### config.mk
export PLATFORM = asap7
export DESIGN_NAME = decode_stage
export DESIGN_NICKNAME = d
export VERILOG_FILES = /design/src/rtl/mj32_pkg.sv /design/src/rtl/decode_comb.sv /design/src/rtl/decode_stage.sv
export SDC_FILE = /design/constraint.sdc
export NUM_CORES = 1
export LEC_CHECK = 0
export BUFFER_PORTS_ARGS = -buffer_cell BUFx2_ASAP7_75t_R
export CORE_UTILIZATION = 50
export CORNER = TC
export CTS_CLUSTER_DIAMETER = 15
export DETAILED_ROUTE_END_ITERATION = 6
export PLACE_DENSITY = 0.87
export SETUP_SLACK_MARGIN = 40.0
export SLEW_MARGIN = 20
export SYNTH_ARGS = -nofsm -noshare
export SYNTH_HDL_FRONTEND = slang
export SYNTH_HIERARCHICAL = 1
export SYNTH_MINIMUM_KEEP_SIZE = 0
export SYNTH_SLANG_ARGS = --single-unit
### constraint.sdc
# times in ps, capacitances in fF
create_clock -name clk -period 391 [get_ports clk]
set_input_delay 39.1 -clock clk [delete_from_list [all_inputs] [get_ports clk]]
set_output_delay 39.1 -clock clk [all_outputs]
set_load 0.5 [all_outputs]
### src/rtl/mj32_pkg.sv
// MJ32 shared decode definitions: opcodes, funct7 patterns, format/class codes, immediate widths.
package mj32_pkg;

    localparam logic [6:0] OP_R      = 7'b0110011;
    localparam logic [6:0] OP_I      = 7'b0010011;
    localparam logic [6:0] OP_LOAD   = 7'b0000011;
    localparam logic [6:0] OP_STORE  = 7'b0100011;
    localparam logic [6:0] OP_BRANCH = 7'b1100011;
    localparam logic [6:0] OP_JAL    = 7'b1101111;
    localparam logic [6:0] OP_JALR   = 7'b1100111;
    localparam logic [6:0] OP_LUI    = 7'b0110111;
    localparam logic [6:0] OP_AUIPC  = 7'b0010111;

    localparam logic [6:0] F7_ZERO   = 7'b0000000;
    localparam logic [6:0] F7_ALT    = 7'b0100000;
    localparam logic [6:0] F7_MULDIV = 7'b0000001;

    localparam int IMM_I_W = 12;
    localparam int IMM_S_W = 12;
    localparam int IMM_B_W = 13;
    localparam int IMM_U_W = 32;
    localparam int IMM_J_W = 21;

    // FMT_X marks an unrecognised opcode: no register or immediate fields.
    typedef enum logic [2:0] {
        FMT_R = 3'd0,
        FMT_I = 3'd1,
        FMT_S = 3'd2,
        FMT_B = 3'd3,
        FMT_U = 3'd4,
        FMT_J = 3'd5,
        FMT_X = 3'd7
    } fmt_e;

    typedef enum logic [3:0] {
        CLS_NONE   = 4'd0,
        CLS_ALU_R  = 4'd1,
        CLS_ALU_I  = 4'd2,
        CLS_LOAD   = 4'd3,
        CLS_STORE  = 4'd4,
        CLS_BRANCH = 4'd5,
        CLS_JAL    = 4'd6,
        CLS_JALR   = 4'd7,
        CLS_LUI    = 4'd8,
        CLS_AUIPC  = 4'd9,
        CLS_MULDIV = 4'd10
    } cls_e;

endpackage

### src/rtl/decode_comb.sv
// Pure combinational RV32I(+M) decoder: instruction word -> format, class, fields, immediate, legality.
module decode_comb
    import mj32_pkg::*;
#(
    parameter int XLEN     = 32,
    parameter bit ENABLE_M = 1'b0
) (
    input  logic [31:0]     instr,
    output logic [2:0]      fmt,
    output logic [3:0]      cls,
    output logic [2:0]      funct3,
    output logic [6:0]      funct7,
    output logic [4:0]      rs1,
    output logic [4:0]      rs2,
    output logic [4:0]      rd,
    output logic            rf_we,
    output logic [XLEN-1:0] imm,
    output logic            illegal
);

    function automatic logic [31:0] imm_i(input logic [31:0] w);
        return {{(32-IMM_I_W){w[31]}}, w[31:20]};
    endfunction

    function automatic logic [31:0] imm_s(input logic [31:0] w);
        return {{(32-IMM_S_W){w[31]}}, w[31:25], w[11:7]};
    endfunction

    function automatic logic [31:0] imm_b(input logic [31:0] w);
        return {{(32-IMM_B_W){w[31]}}, w[31], w[7], w[30:25], w[11:8], 1'b0};
    endfunction

    function automatic logic [31:0] imm_u(input logic [31:0] w);
        return {w[31:12], 12'd0};
    endfunction

    function automatic logic [31:0] imm_j(input logic [31:0] w);
        return {{(32-IMM_J_W){w[31]}}, w[31], w[19:12], w[20], w[30:21], 1'b0};
    endfunction

    // Widen a 32-bit signed immediate to the datapath width.
    function automatic logic [XLEN-1:0] sext32(input logic [31:0] v);
        return XLEN'($signed(v));
    endfunction

    logic [6:0]  opcode_s;
    logic [2:0]  f3_s;
    logic [6:0]  f7_s;
    fmt_e        fmt_s;
    cls_e        cls_s;
    logic        legal_s;
    logic        use_rs1_s;
    logic        use_rs2_s;
    logic        use_rd_s;
    logic        use_f3_s;
    logic        use_f7_s;
    logic [31:0] imm32_s;

    assign opcode_s = instr[6:0];
    assign f3_s     = instr[14:12];
    assign f7_s     = instr[31:25];

    // Classify the opcode: pick format, class, which fields exist, immediate and legality.
    always_comb begin
        fmt_s     = FMT_X;
        cls_s     = CLS_NONE;
        legal_s   = 1'b0;
        use_rs1_s = 1'b0;
        use_rs2_s = 1'b0;
        use_rd_s  = 1'b0;
        use_f3_s  = 1'b0;
        use_f7_s  = 1'b0;
        imm32_s   = 32'd0;
        case (opcode_s)
            OP_R: begin
                fmt_s     = FMT_R;
                use_rs1_s = 1'b1;
                use_rs2_s = 1'b1;
                use_rd_s  = 1'b1;
                use_f3_s  = 1'b1;
                use_f7_s  = 1'b1;
                if (f7_s == F7_MULDIV) begin
                    cls_s   = CLS_MULDIV;
                    legal_s = ENABLE_M;
                end else begin
                    cls_s   = CLS_ALU_R;
                    legal_s = (f7_s == F7_ZERO) ||
                              ((f7_s == F7_ALT) && ((f3_s == 3'b000) || (f3_s == 3'b101)));
                end
            end
            OP_I: begin
                fmt_s     = FMT_I;
                cls_s     = CLS_ALU_I;
                use_rs1_s = 1'b1;
                use_rd_s  = 1'b1;
                use_f3_s  = 1'b1;
                imm32_s   = imm_i(instr);
                // Shifts carry a funct7 in the upper immediate bits; only SRAI may use the alt form.
                if (f3_s == 3'b001) begin
                    use_f7_s = 1'b1;
                    legal_s  = (f7_s == F7_ZERO);
                end else if (f3_s == 3'b101) begin
                    use_f7_s = 1'b1;
                    legal_s  = (f7_s == F7_ZERO) || (f7_s == F7_ALT);
                end else begin
                    legal_s  = 1'b1;
                end
            end
            OP_LOAD: begin
                fmt_s     = FMT_I;
                cls_s     = CLS_LOAD;
                use_rs1_s = 1'b1;
                use_rd_s  = 1'b1;
                use_f3_s  = 1'b1;
                imm32_s   = imm_i(instr);
                legal_s   = (f3_s != 3'b011) && (f3_s != 3'b110) && (f3_s != 3'b111);
            end
            OP_STORE: begin
                fmt_s     = FMT_S;
                cls_s     = CLS_STORE;
                use_rs1_s = 1'b1;
                use_rs2_s = 1'b1;
                use_f3_s  = 1'b1;
                imm32_s   = imm_s(instr);
                legal_s   = (f3_s <= 3'b010);
            end
            OP_BRANCH: begin
                fmt_s     = FMT_B;
                cls_s     = CLS_BRANCH;
                use_rs1_s = 1'b1;
                use_rs2_s = 1'b1;
                use_f3_s  = 1'b1;
                imm32_s   = imm_b(instr);
                legal_s   = (f3_s != 3'b010) && (f3_s != 3'b011);
            end
            OP_JAL: begin
                fmt_s    = FMT_J;
                cls_s    = CLS_JAL;
                use_rd_s = 1'b1;
                imm32_s  = imm_j(instr);
                legal_s  = 1'b1;
            end
            OP_JALR: begin
                fmt_s     = FMT_I;
                cls_s     = CLS_JALR;
                use_rs1_s = 1'b1;
                use_rd_s  = 1'b1;
                use_f3_s  = 1'b1;
                imm32_s   = imm_i(instr);
                legal_s   = (f3_s == 3'b000);
            end
            OP_LUI: begin
                fmt_s    = FMT_U;
                cls_s    = CLS_LUI;
                use_rd_s = 1'b1;
                imm32_s  = imm_u(instr);
                legal_s  = 1'b1;
            end
            OP_AUIPC: begin
                fmt_s    = FMT_U;
                cls_s    = CLS_AUIPC;
                use_rd_s = 1'b1;
                imm32_s  = imm_u(instr);
                legal_s  = 1'b1;
            end
            default: begin
                fmt_s   = FMT_X;
                legal_s = 1'b0;
            end
        endcase
    end

    // Illegal words keep their fields but never claim a class or a register write.
    assign fmt     = fmt_s;
    assign cls     = legal_s ? cls_s : CLS_NONE;
    assign funct3  = use_f3_s  ? f3_s         : 3'd0;
    assign funct7  = use_f7_s  ? f7_s         : 7'd0;
    assign rs1     = use_rs1_s ? instr[19:15] : 5'd0;
    assign rs2     = use_rs2_s ? instr[24:20] : 5'd0;
    assign rd      = use_rd_s  ? instr[11:7]  : 5'd0;
    assign rf_we   = use_rd_s && (instr[11:7] != 5'd0) && legal_s;
    assign imm     = sext32(imm32_s);
    assign illegal = !legal_s;

endmodule

### src/rtl/decode_stage.sv
// MJ32 decode stage: valid/ready handshake around decode_comb with a fully registered output bank.
module decode_stage
    import mj32_pkg::*;
#(
    parameter int XLEN     = 32,
    parameter int PC_W     = 32,
    parameter bit ENABLE_M = 1'b0
) (
    input  logic            clk,
    input  logic            rst,
    input  logic            flush,
    input  logic            in_valid,
    output logic            in_ready,
    input  logic [PC_W-1:0] in_pc,
    input  logic [31:0]     in_instr,
    output logic            out_valid,
    input  logic            out_ready,
    output logic [PC_W-1:0] out_pc,
    output logic [2:0]      out_fmt,
    output logic [3:0]      out_cls,
    output logic [2:0]      out_funct3,
    output logic [6:0]      out_funct7,
    output logic [4:0]      out_rs1,
    output logic [4:0]      out_rs2,
    output logic [4:0]      out_rd,
    output logic            out_rf_we,
    output logic [XLEN-1:0] out_imm,
    output logic            out_illegal
);

    localparam int DW = 3 + 4 + 3 + 7 + 5 + 5 + 5 + 1 + XLEN + 1;

    logic [2:0]      dec_fmt_s;
    logic [3:0]      dec_cls_s;
    logic [2:0]      dec_funct3_s;
    logic [6:0]      dec_funct7_s;
    logic [4:0]      dec_rs1_s;
    logic [4:0]      dec_rs2_s;
    logic [4:0]      dec_rd_s;
    logic            dec_rf_we_s;
    logic [XLEN-1:0] dec_imm_s;
    logic            dec_illegal_s;
    logic [DW-1:0]   dec_bus_s;
    logic            accept_s;

    logic            valid_d, valid_q;
    logic [PC_W-1:0] pc_d, pc_q;
    logic [DW-1:0]   data_d, data_q;

    decode_comb #(
        .XLEN     (XLEN),
        .ENABLE_M (ENABLE_M)
    ) u_decode (
        .instr   (in_instr),
        .fmt     (dec_fmt_s),
        .cls     (dec_cls_s),
        .funct3  (dec_funct3_s),
        .funct7  (dec_funct7_s),
        .rs1     (dec_rs1_s),
        .rs2     (dec_rs2_s),
        .rd      (dec_rd_s),
        .rf_we   (dec_rf_we_s),
        .imm     (dec_imm_s),
        .illegal (dec_illegal_s)
    );

    assign dec_bus_s = {dec_fmt_s, dec_cls_s, dec_funct3_s, dec_funct7_s, dec_rs1_s,
                        dec_rs2_s, dec_rd_s, dec_rf_we_s, dec_imm_s, dec_illegal_s};

    // Ready depends only on flush and the held slot, never on in_valid/in_pc/in_instr.
    assign in_ready = !flush && (!valid_q || out_ready);
    assign accept_s = in_valid && in_ready;

    // Next-state: flush drops everything, accept loads, consume empties, otherwise hold.
    always_comb begin
        valid_d = valid_q;
        pc_d    = pc_q;
        data_d  = data_q;
        if (flush) begin
            valid_d = 1'b0;
        end else if (accept_s) begin
            valid_d = 1'b1;
            pc_d    = in_pc;
            data_d  = dec_bus_s;
        end else if (out_ready) begin
            valid_d = 1'b0;
        end else begin
            valid_d = valid_q;
        end
    end

    // Output register bank; reset clears valid and every data field.
    always_ff @(posedge clk or posedge rst) begin
        if (rst) begin
            valid_q <= 1'b0;
            pc_q    <= '0;
            data_q  <= '0;
        end else begin
            valid_q <= valid_d;
            pc_q    <= pc_d;
            data_q  <= data_d;
        end
    end

    assign out_valid = valid_q;
    assign out_pc    = pc_q;
    assign {out_fmt, out_cls, out_funct3, out_funct7, out_rs1, out_rs2,
            out_rd, out_rf_we, out_imm, out_illegal} = data_q;

endmodule
==> results.toml, run 1 <==
[synth]
synth_cells = 586
ys_seq_area_frac = 0.475
syn_area_per_cell_sq_um = 0.135
ys_seq_elements = 99
yosys_warnings = 33
synth_largest_area_cell = "DFFASRHQNx1"
synth_comb_area_leader = "simple AND/OR/NAND/NOR gates"
yosys.area.top_type_share = 0.475
synth_compound_area_frac = 0.190
synth_xor_area_frac = 0.00406
yosysUniqueCellTypes = 29
synthSimpleGateAreaFrac = 0.217
synth-adder-area-share = 0
ys_top_cells_by_area = "DFFASRHQNx1, OA21x2, OR4x1, INVx1, AND2x2"
synthesis.area_sq_um = 79.0

[detailed_routing]
vias_per_cell = 7.27
dr_total_vias = 6699
ant_nets = 0
drc = 0
drtIter0Drc = 172
totalWireLength_microns = 1970
drt-pass1-iter-count = 4
wl_per_cell_microns = 2.14

[cts]
cts_tree = "done"
cts.sinks = 99
h-tree-depth = 3
ctsLongestPathBuffers = 2
clk_latency_ps = 65
clk_pin_slew_worst_paths_ps = 28
cts_setup_buffers = 0
root_buffer = "BUFx4"
numCtsBuffers = 9

[floorplan]
die_y_microns = 14.6
rows = 46
dieArea_sq_um = 212
io_pins = 169
dieWidth_microns = 14.6
core_sq_um = 156
start_util = 0.507

[cells_and_area]
syn2layout_area_growth_pct = 23.0
drive_gt1_frac = 0.429
diodes = 0
stdcell_area_sq_um = 97.1
nets = 895
final_cells = 921
n_fill_cell = 800

[timing]
maxSlewViolCount = 0
fin_crit_ps = 292
max-slew-margin-rel = 0.106
worst_pin_slew_ps = 286
timing.fmax_mhz = 3420
hold_viol = 0
skew_ps = 3.52
setup_viol = 0
grt_setup_unrepaired = "false"
tns_ps = 0
finalCritPeriodShare = 0.748

[place]
place_area_sq_um = 95.3
io_buffers = 168
dp_hpwl_microns = 1420
dpl.cell_count = 904
place.gp.congestion = 0.642

[flow_run]
cap_violations = 0

[pwr]
p_per_area_nw_per_um2 = 7250
p_leak_nw = 68.4
power_mw = 0.704
peakVddDrop_v = 0.00205

[critical_path]
reg2reg_depth = 3
critical_path_arrival_ps = 253
critPathBufInv = 2
max_stage_delay_ps = 72
worst_setup_path_start_kind = "register"
cp.depth = 4
crit_path_frequent_cell = "NOR2x1"
critPathCaptureType = "primary output"
worstPathRequired_ps = 352
slowest_stage = "DFFASRHQNx1"
worstSetupPathType = "register to primary output"
crit_chain = "NOR2x1 -> BUFx3 -> NOR2x1 -> BUFx2"
worstPathMaxFanout = 29
critPathTopFamily = "buffers and inverters"

[grt]
grt.overflow.total = 0
grt_util_m4 = 0.0670
grt_use_total = 0.112
grt_max_degree = 100
m2_usage = 0.262
grt_pass1_vias = 5896
grtUsagem3 = 0.198
busiest_layer = "M2"
grt_pass1_wl_microns = 3030

[outcome]
outcome = "completed"

[min_path]
hp-class = "input pin to asynchronous set/reset pin"
==> power breakdown <==
group | switching, mW | leakage [nW] | internal (mW)
logic | 0.104 | 48.4 | 0.112
clock network | 0.0949 | 1.99 | 0.0714
registers | 0.0133 | 17.9 | 0.308
==> Yosys cell counts (all sizes together) <==
cell         n
OR3          4
INV        113
AO21        22
TIEHI        1
AND4         2
NOR2         8
OR4        102
BUF         49
AO222        1
AND2        39
OA211        4
AOI211       1
XOR2         1
OAI21        1
OR2          4
OA22         1
AND5         2
OR5          2
NAND2        6
XNOR2        1
AND3         7
OA21       106
DFFASRHQN   99
AO32        10
==> flip-flops by register name, indices dropped and copies added, names as in the netlist <==
signal	cells
data_q	66
out_pc	32
out_valid	1
==> cell usage in the layout, fill, tap and decap left out, types with 4 or more instances in the layout <==
cell type	count
AND2x2	39
AND3x1	7
AO21x1	22
AO32x1	10
BUFx2	172
BUFx3	6
BUFx4	9
DFFASRHQNx1	99
INVx1	110
NAND2x1	5
NOR2x1	8
OA211x2	4
OA21x2	106
OR2x2	4
OR3x1	4
OR4x1	101
TIEHIx1	99
==> tightest hold or removal path, delay by kind of cell <==
| family | cells | cell delay [ps] |
|---|---|---|
| buffers and inverters | 3 | 79 |
==> cell families after synthesis <==
| group | Yosys count |
|---|---|
| compound gates | 146 |
| xor+xnor | 2 |
| buf+inv | 162 |
| flops | 99 |
| other cells | 1 |
| simple gates | 176 |
==> metrics by stage <==
stage               hold WS, ps   util  setup slack [ps]
detailed placement         66.9  0.612              84.3
global route               9.37  0.624              87.2
global placement           66.1  0.612              88.0
floorplan                  49.8      -              89.4
CTS                        2.20  0.624              99.2
finish                     10.9  0.624              98.5
==> area by class of cell <==
class | instances | area, sq um | area share
tap | 92 | 2.68 | 0.0276
tie | 99 | 4.33 | 0.0446
clock buffer | 13 | 1.52 | 0.0156
timing repair buffer | 180 | 13.5 | 0.139
sequential | 99 | 37.5 | 0.386
inverter | 113 | 5.00 | 0.0515
clock inverter | 1 | 0.102 | 0.00105
multi-input combinational | 324 | 32.4 | 0.334
==> per-layer routing <==
metal | share of wire | wire (microns)
M2 | 0.34 | 672
M3 | 0.44 | 862
M4 | 0.19 | 365
M5 | 0.035 | 68
M6 | 0 | 0
M7 | 0 | 0
==> repair_timing <==
action,in CTS,in global routing
setup endpoints to repair,0,0
resized for setup,0,0
hold endpoints to repair,1,4
hold buffers,2,1
==> final timing paths <==
check,from,to,slack [ps]
max,out_valid$_DFFE_PP0P_,in_ready,99
min,rst,out_pc[16]$_DFFE_PP0P_,11
max reg2reg,out_valid$_DFFE_PP0P_,out_pc[2]$_DFFE_PP0P_,119
min reg2reg,data_q[6]$_DFFE_PP0P_,data_q[6]$_DFFE_PP0P_,71
max in group asynchronous,rst,data_q[24]$_DFFE_PP0P_,257
min in group clk,in_valid,out_valid$_DFFE_PP0P_,14
Power figures use the tool's default switching activity.
==> run 2, diff against run 1 <==
Settings changed: CORE_UTILIZATION 50 to 49, PLACE_DENSITY 0.87 to 0.89.
Clock period 391 ps to 250 ps, I/O delays scaled along.
==> results.toml, run 2 (synthesis results as in run 1) <==
[cells_and_area]
syn2layout_area_growth_pct = 36.0
final_cell_mix = "BUFx2, INVx1, OA21x2, OR4x1"
final_cells = 1008
utilization = 0.684
largest_register = "data_q"
drive_gt1_frac = 0.488
largest_reg_flops = 66
nets = 980
final_common_cell = "BUFx2"
diodes = 0

[critical_path]
worstPathMaxFanout = 28
rrSetupSlack_ps = 6
worstPathRequired_ps = 313
worstSetupPathType = "register to register"
critPathCaptureType = "register"
r2r-end = "out_pc[10]$_DFFE_PP0P_"
critical_path_arrival_ps = 306
worst_setup_path_start_kind = "register"
reg2reg_depth = 5
timing.rr.start = "out_valid$_DFFE_PP0P_"

[min_path]
hp-class = "input pin to register"
min_path_cells = 3
min_to = "out_pc[2]$_DFFE_PP0P_"
min-delay-start = "in_pc[2]"

[pwr]
p_per_area_nw_per_um2 = 10700
peakVddDrop_v = 0.00385
power_mw = 1.15
p_leak_nw = 85.5

[flow_run]
cap_violations = 0

[grt]
grtUsagem3 = 0.223
grt_use_total = 0.117
grt_max_degree = 100
m2_usage = 0.257
grt.overflow.total = 0
grt_util_m4 = 0.0637
busiest_layer = "M2"
grt_pass1_vias = 6150
grt_pass1_wl_microns = 3160

[cts]
numCtsBuffers = 9
root_buffer = "BUFx4"
clk_latency_ps = 67
clk_pin_slew_worst_paths_ps = 29
h-tree-depth = 3
cts_tree = "done"
ctsLongestPathBuffers = 2
cts.sinks = 99

[place]
dpl.cell_count = 937
place.gp.congestion = 0.618
io_buffers = 168
dp_hpwl_microns = 1500

[detailed_routing]
totalWireLength_microns = 2260
m3_length_microns = 1080
drc = 0
wl_per_cell_microns = 2.24
dr_total_vias = 7058
m2Wirelength_microns = 699
drtIter0Drc = 123
wl_m4_microns = 406
ant_nets = 0
vias_per_cell = 7.00
drt-pass1-iter-count = 4

[timing]
hold_viol = 0
skew_ps = 4.69
maxSlewViolCount = 0
grt_setup_unrepaired = "true"
worst_pin_slew_ps = 142
fin_crit_ps = 244
setup_viol = 0
max-slew-margin-rel = 0.557
timing.fmax_mhz = 4100
finalCritPeriodShare = 0.975

[outcome]
outcome = "completed"

[floorplan]
dieArea_sq_um = 216
rows = 46
core_sq_um = 157
start_util = 0.503
dieWidth_microns = 14.7
die_y_microns = 14.7
io_pins = 169
-- run 2: cell count changes in the layout (fill, tap and decap cells not counted), moves of 2 or more --
cell,previous run,this run
AND2x4,0,2
INVx3,1,3
BUFx2,172,202
AND3x2,0,2
AND2x2,39,37
BUFx6f,1,10
BUFx3,6,37
BUFx16f,0,2
AND3x1,7,5
BUFx12f,0,10
-- run 2: worst max path at each step --
stage | slack, ps | from | endpoint
after floorplan | -14 | in_instr[2] | data_q[33]$_DFFE_PP0P_
final | 6 | out_valid$_DFFE_PP0P_ | out_pc[10]$_DFFE_PP0P_
after detailed placement | -29 | in_instr[0] | data_q[2]$_DFFE_PP0P_
after CTS | 13 | out_valid$_DFFE_PP0P_ | in_ready
after global routing | 4 | out_valid$_DFFE_PP0P_ | in_ready
after global placement | -27 | in_instr[0] | data_q[2]$_DFFE_PP0P_
-- run 2: power breakdown --
group          switching (mW)  leakage (nW)  internal [mW]  total (mW)
Sequential             0.0212          17.9          0.482       0.503
Clock                   0.156          2.04          0.109       0.265
Combinational           0.175          65.5          0.208       0.383
-- run 2: cell type report --
class | instances | area [sq um]
tie cells | 99 | 4.33
well taps | 92 | 2.68
repair buffers | 265 | 23.5
clock buffers | 13 | 1.44
clock inverters | 3 | 0.248
flip-flops and latches | 99 | 37.5
fillers | 729 | 49.5
multi-input cells | 324 | 32.6
inverters | 113 | 5.02
-- run 2: per-stage QoR --
stage	TNS [ps]	hold slack (ps)	area (sq um)	worst slack [ps]
floorplan	-68.1	35.7	83.7	-13.7
global placement	-563	38.9	98.7	-26.8
detailed placement	-663	39.4	98.7	-29.0
CTS	0	0.0483	102	13.2
global route	0	-0.00737	107	4.35
finish	0	2.74	107	6.37
-- run 2: worst max-delay path, cell delays in order (launching register included) --
cell         delay (ps)
DFFASRHQNx1          68
BUFx3                26
BUFx6f               16
OA211x2              43
BUFx5                43
OA21x2               34
-- run 2: per-layer routing --
metal	share of wire	vias up
M1	-	2555
M2	0.31	3669
M3	0.48	743
M4	0.18	91
M5	0.034	0
M6	0	0
M7	0	-
-- run 2: timing repair --
action                                 in CTS  in global routing
hold buffers                               11                 23
setup endpoints to repair                  33                 97
setup buffers                               3                  4
resized for setup                          11                 35
cloned                                      1                 13
endpoints found under the hold margin      21                 23
pin swaps                                   1                 14
==> run 3, diff against run 2 <==
Settings changed: CELL_PAD_IN_SITES_DETAIL_PLACEMENT set to 0, CELL_PAD_IN_SITES_GLOBAL_PLACEMENT set to 2, CORE_UTILIZATION 49 to 31.
==> results.toml, run 3 (synthesis results as in run 1) <==
[critical_path]
crit_chain = "NOR2x2 -> BUFx3 -> BUFx12f -> OR4x1 -> OA21x2"
critPathTopFamily = "flip-flops"
worstPathRequired_ps = 313
slowest_stage = "DFFASRHQNx1"
max_stage_delay_ps = 72
critPathBufInv = 2
critPathCaptureType = "register"
worst_setup_path_start_kind = "register"
worstSetupPathType = "register to register"
worstPathMaxFanout = 44
critical_path_arrival_ps = 305

[detailed_routing]
drt-pass1-iter-count = 4
drtIter0Drc = 168
ant_nets = 0
wl_per_cell_microns = 2.29
totalWireLength_microns = 2380
drc = 0
m3_length_microns = 1090
m2Wirelength_microns = 950
dr_total_vias = 7048
wl_m4_microns = 276
vias_per_cell = 6.78

[timing]
hold_viol = 0
worst_pin_slew_ps = 201
setup_viol = 0
grt_setup_unrepaired = "true"
timing.fmax_mhz = 4130
fin_crit_ps = 242
max-slew-margin-rel = 0.370
maxSlewViolCount = 0
skew_ps = 4.08
finalCritPeriodShare = 0.969
fin_worst_hold_slack_ps = 3.29

[floorplan]
io_pins = 169
dieArea_sq_um = 323
core_sq_um = 249
rows = 58
dieWidth_microns = 18.0
start_util = 0.317
die_y_microns = 18.0

[cells_and_area]
largest_register = "data_q"
largest_reg_flops = 66
drive_gt1_frac = 0.495
diodes = 0
nets = 988
syn2layout_area_growth_pct = 37.6
utilization = 0.436
final_cell_mix = "BUFx2, INVx1, OA21x2, OR4x1"
final_cells = 1040
final_common_cell = "BUFx2"

[place]
io_buffers = 168
dpl.cell_count = 967
dp_hpwl_microns = 1670
place.gp.congestion = 0.581

[grt]
grt_pass1_wl_microns = 3530
grt_pass1_vias = 6219
grt_use_total = 0.0874
grt.overflow.total = 0
grt_max_degree = 86

[cts]
ctsLongestPathBuffers = 2
root_buffer = "BUFx4"
cts.sinks = 99
h-tree-depth = 3
numCtsBuffers = 9
clk_pin_slew_worst_paths_ps = 31
cts_tree = "done"
clk_latency_ps = 66

[pwr]
p_per_area_nw_per_um2 = 10800
sw_frac_of_total = 0.304
power_switching_mw = 0.356
power_frac_clock = 0.242
peakVddDrop_v = 0.00408
p_seq_frac = 0.428
power_mw = 1.17
internal-power_mw = 0.816
p_comb_frac = 0.330
p_leak_nw = 85.4

[outcome]
outcome = "completed"

[flow_run]
cap_violations = 0

[min_path]
hp-class = "input pin to asynchronous set/reset pin"
## run 3: area by class of cell
class	instances	area [sq um]
timing repair buffer	273	23.9
tie	99	4.33
fill	1349	141
clock inverter	2	0.190
sequential	99	37.5
multi-input combinational	324	32.7
clock buffer	14	1.65
tap	116	3.38
inverter	113	5.03
## run 3: final timing paths
kind	start	end	slack [ps]	cells past startpoint
worst min-delay path	rst	out_pc[19]$_DFFE_PP0P_	3	4
worst max-delay path	out_valid$_DFFE_PP0P_	data_q[41]$_DFFE_PP0P_	8	5
max in group asynchronous	rst	data_q[53]$_DFFE_PP0P_	152	5
min in group clk	flush	out_valid$_DFFE_PP0P_	14	5
worst max register to register	out_valid$_DFFE_PP0P_	data_q[41]$_DFFE_PP0P_	8	5
worst min register to register	out_pc[30]$_DFFE_PP0P_	out_pc[30]$_DFFE_PP0P_	70	2
## run 3: power groups by stage
stage	clock [mW]	sequential (mW)	combinational [mW]
floorplan	0	0.513	0.216
global placement	0	0.513	0.355
detailed placement	0	0.514	0.355
CTS	0.289	0.502	0.382
global route	0.301	0.505	0.408
finish	0.284	0.502	0.387
## run 3: routing by layer
metal / GRT usage / up-vias / share of wire
M7: 0 / - / 0
M6: 0 / 0 / 0
M5: 0.0202 / 0 / 0.029
M4: 0.0429 / 81 / 0.12
M3: 0.161 / 486 / 0.46
M2: 0.207 / 3910 / 0.40
M1: - / 2571 / -
## run 3: what timing repair did
action,4_1_cts,5_1_grt
hold endpoints to repair,53,5
gates cloned,8,1
pin swaps,1,2
hold buffers,33,5
setup endpoints to repair,60,100
gates resized for setup,37,10
setup buffers,4,6
## run 3: per-stage QoR
step                      cell area, sq um  setup WS, ps  setup TNS (ps)
after floorplan                       83.7         -13.7           -68.1
after global placement                99.8         -27.1            -924
after detailed placement              99.8         -27.0            -970
after CTS                              107          13.0               0
after global routing                   109          4.08               0
final                                  109          7.68               0
## run 3: worst reg2reg max path: stages, from the launching register on
cell	delay, ps
DFFASRHQNx1	72
NOR2x2	22
BUFx3	30
BUFx12f	24
OR4x1	70
OA21x2	20
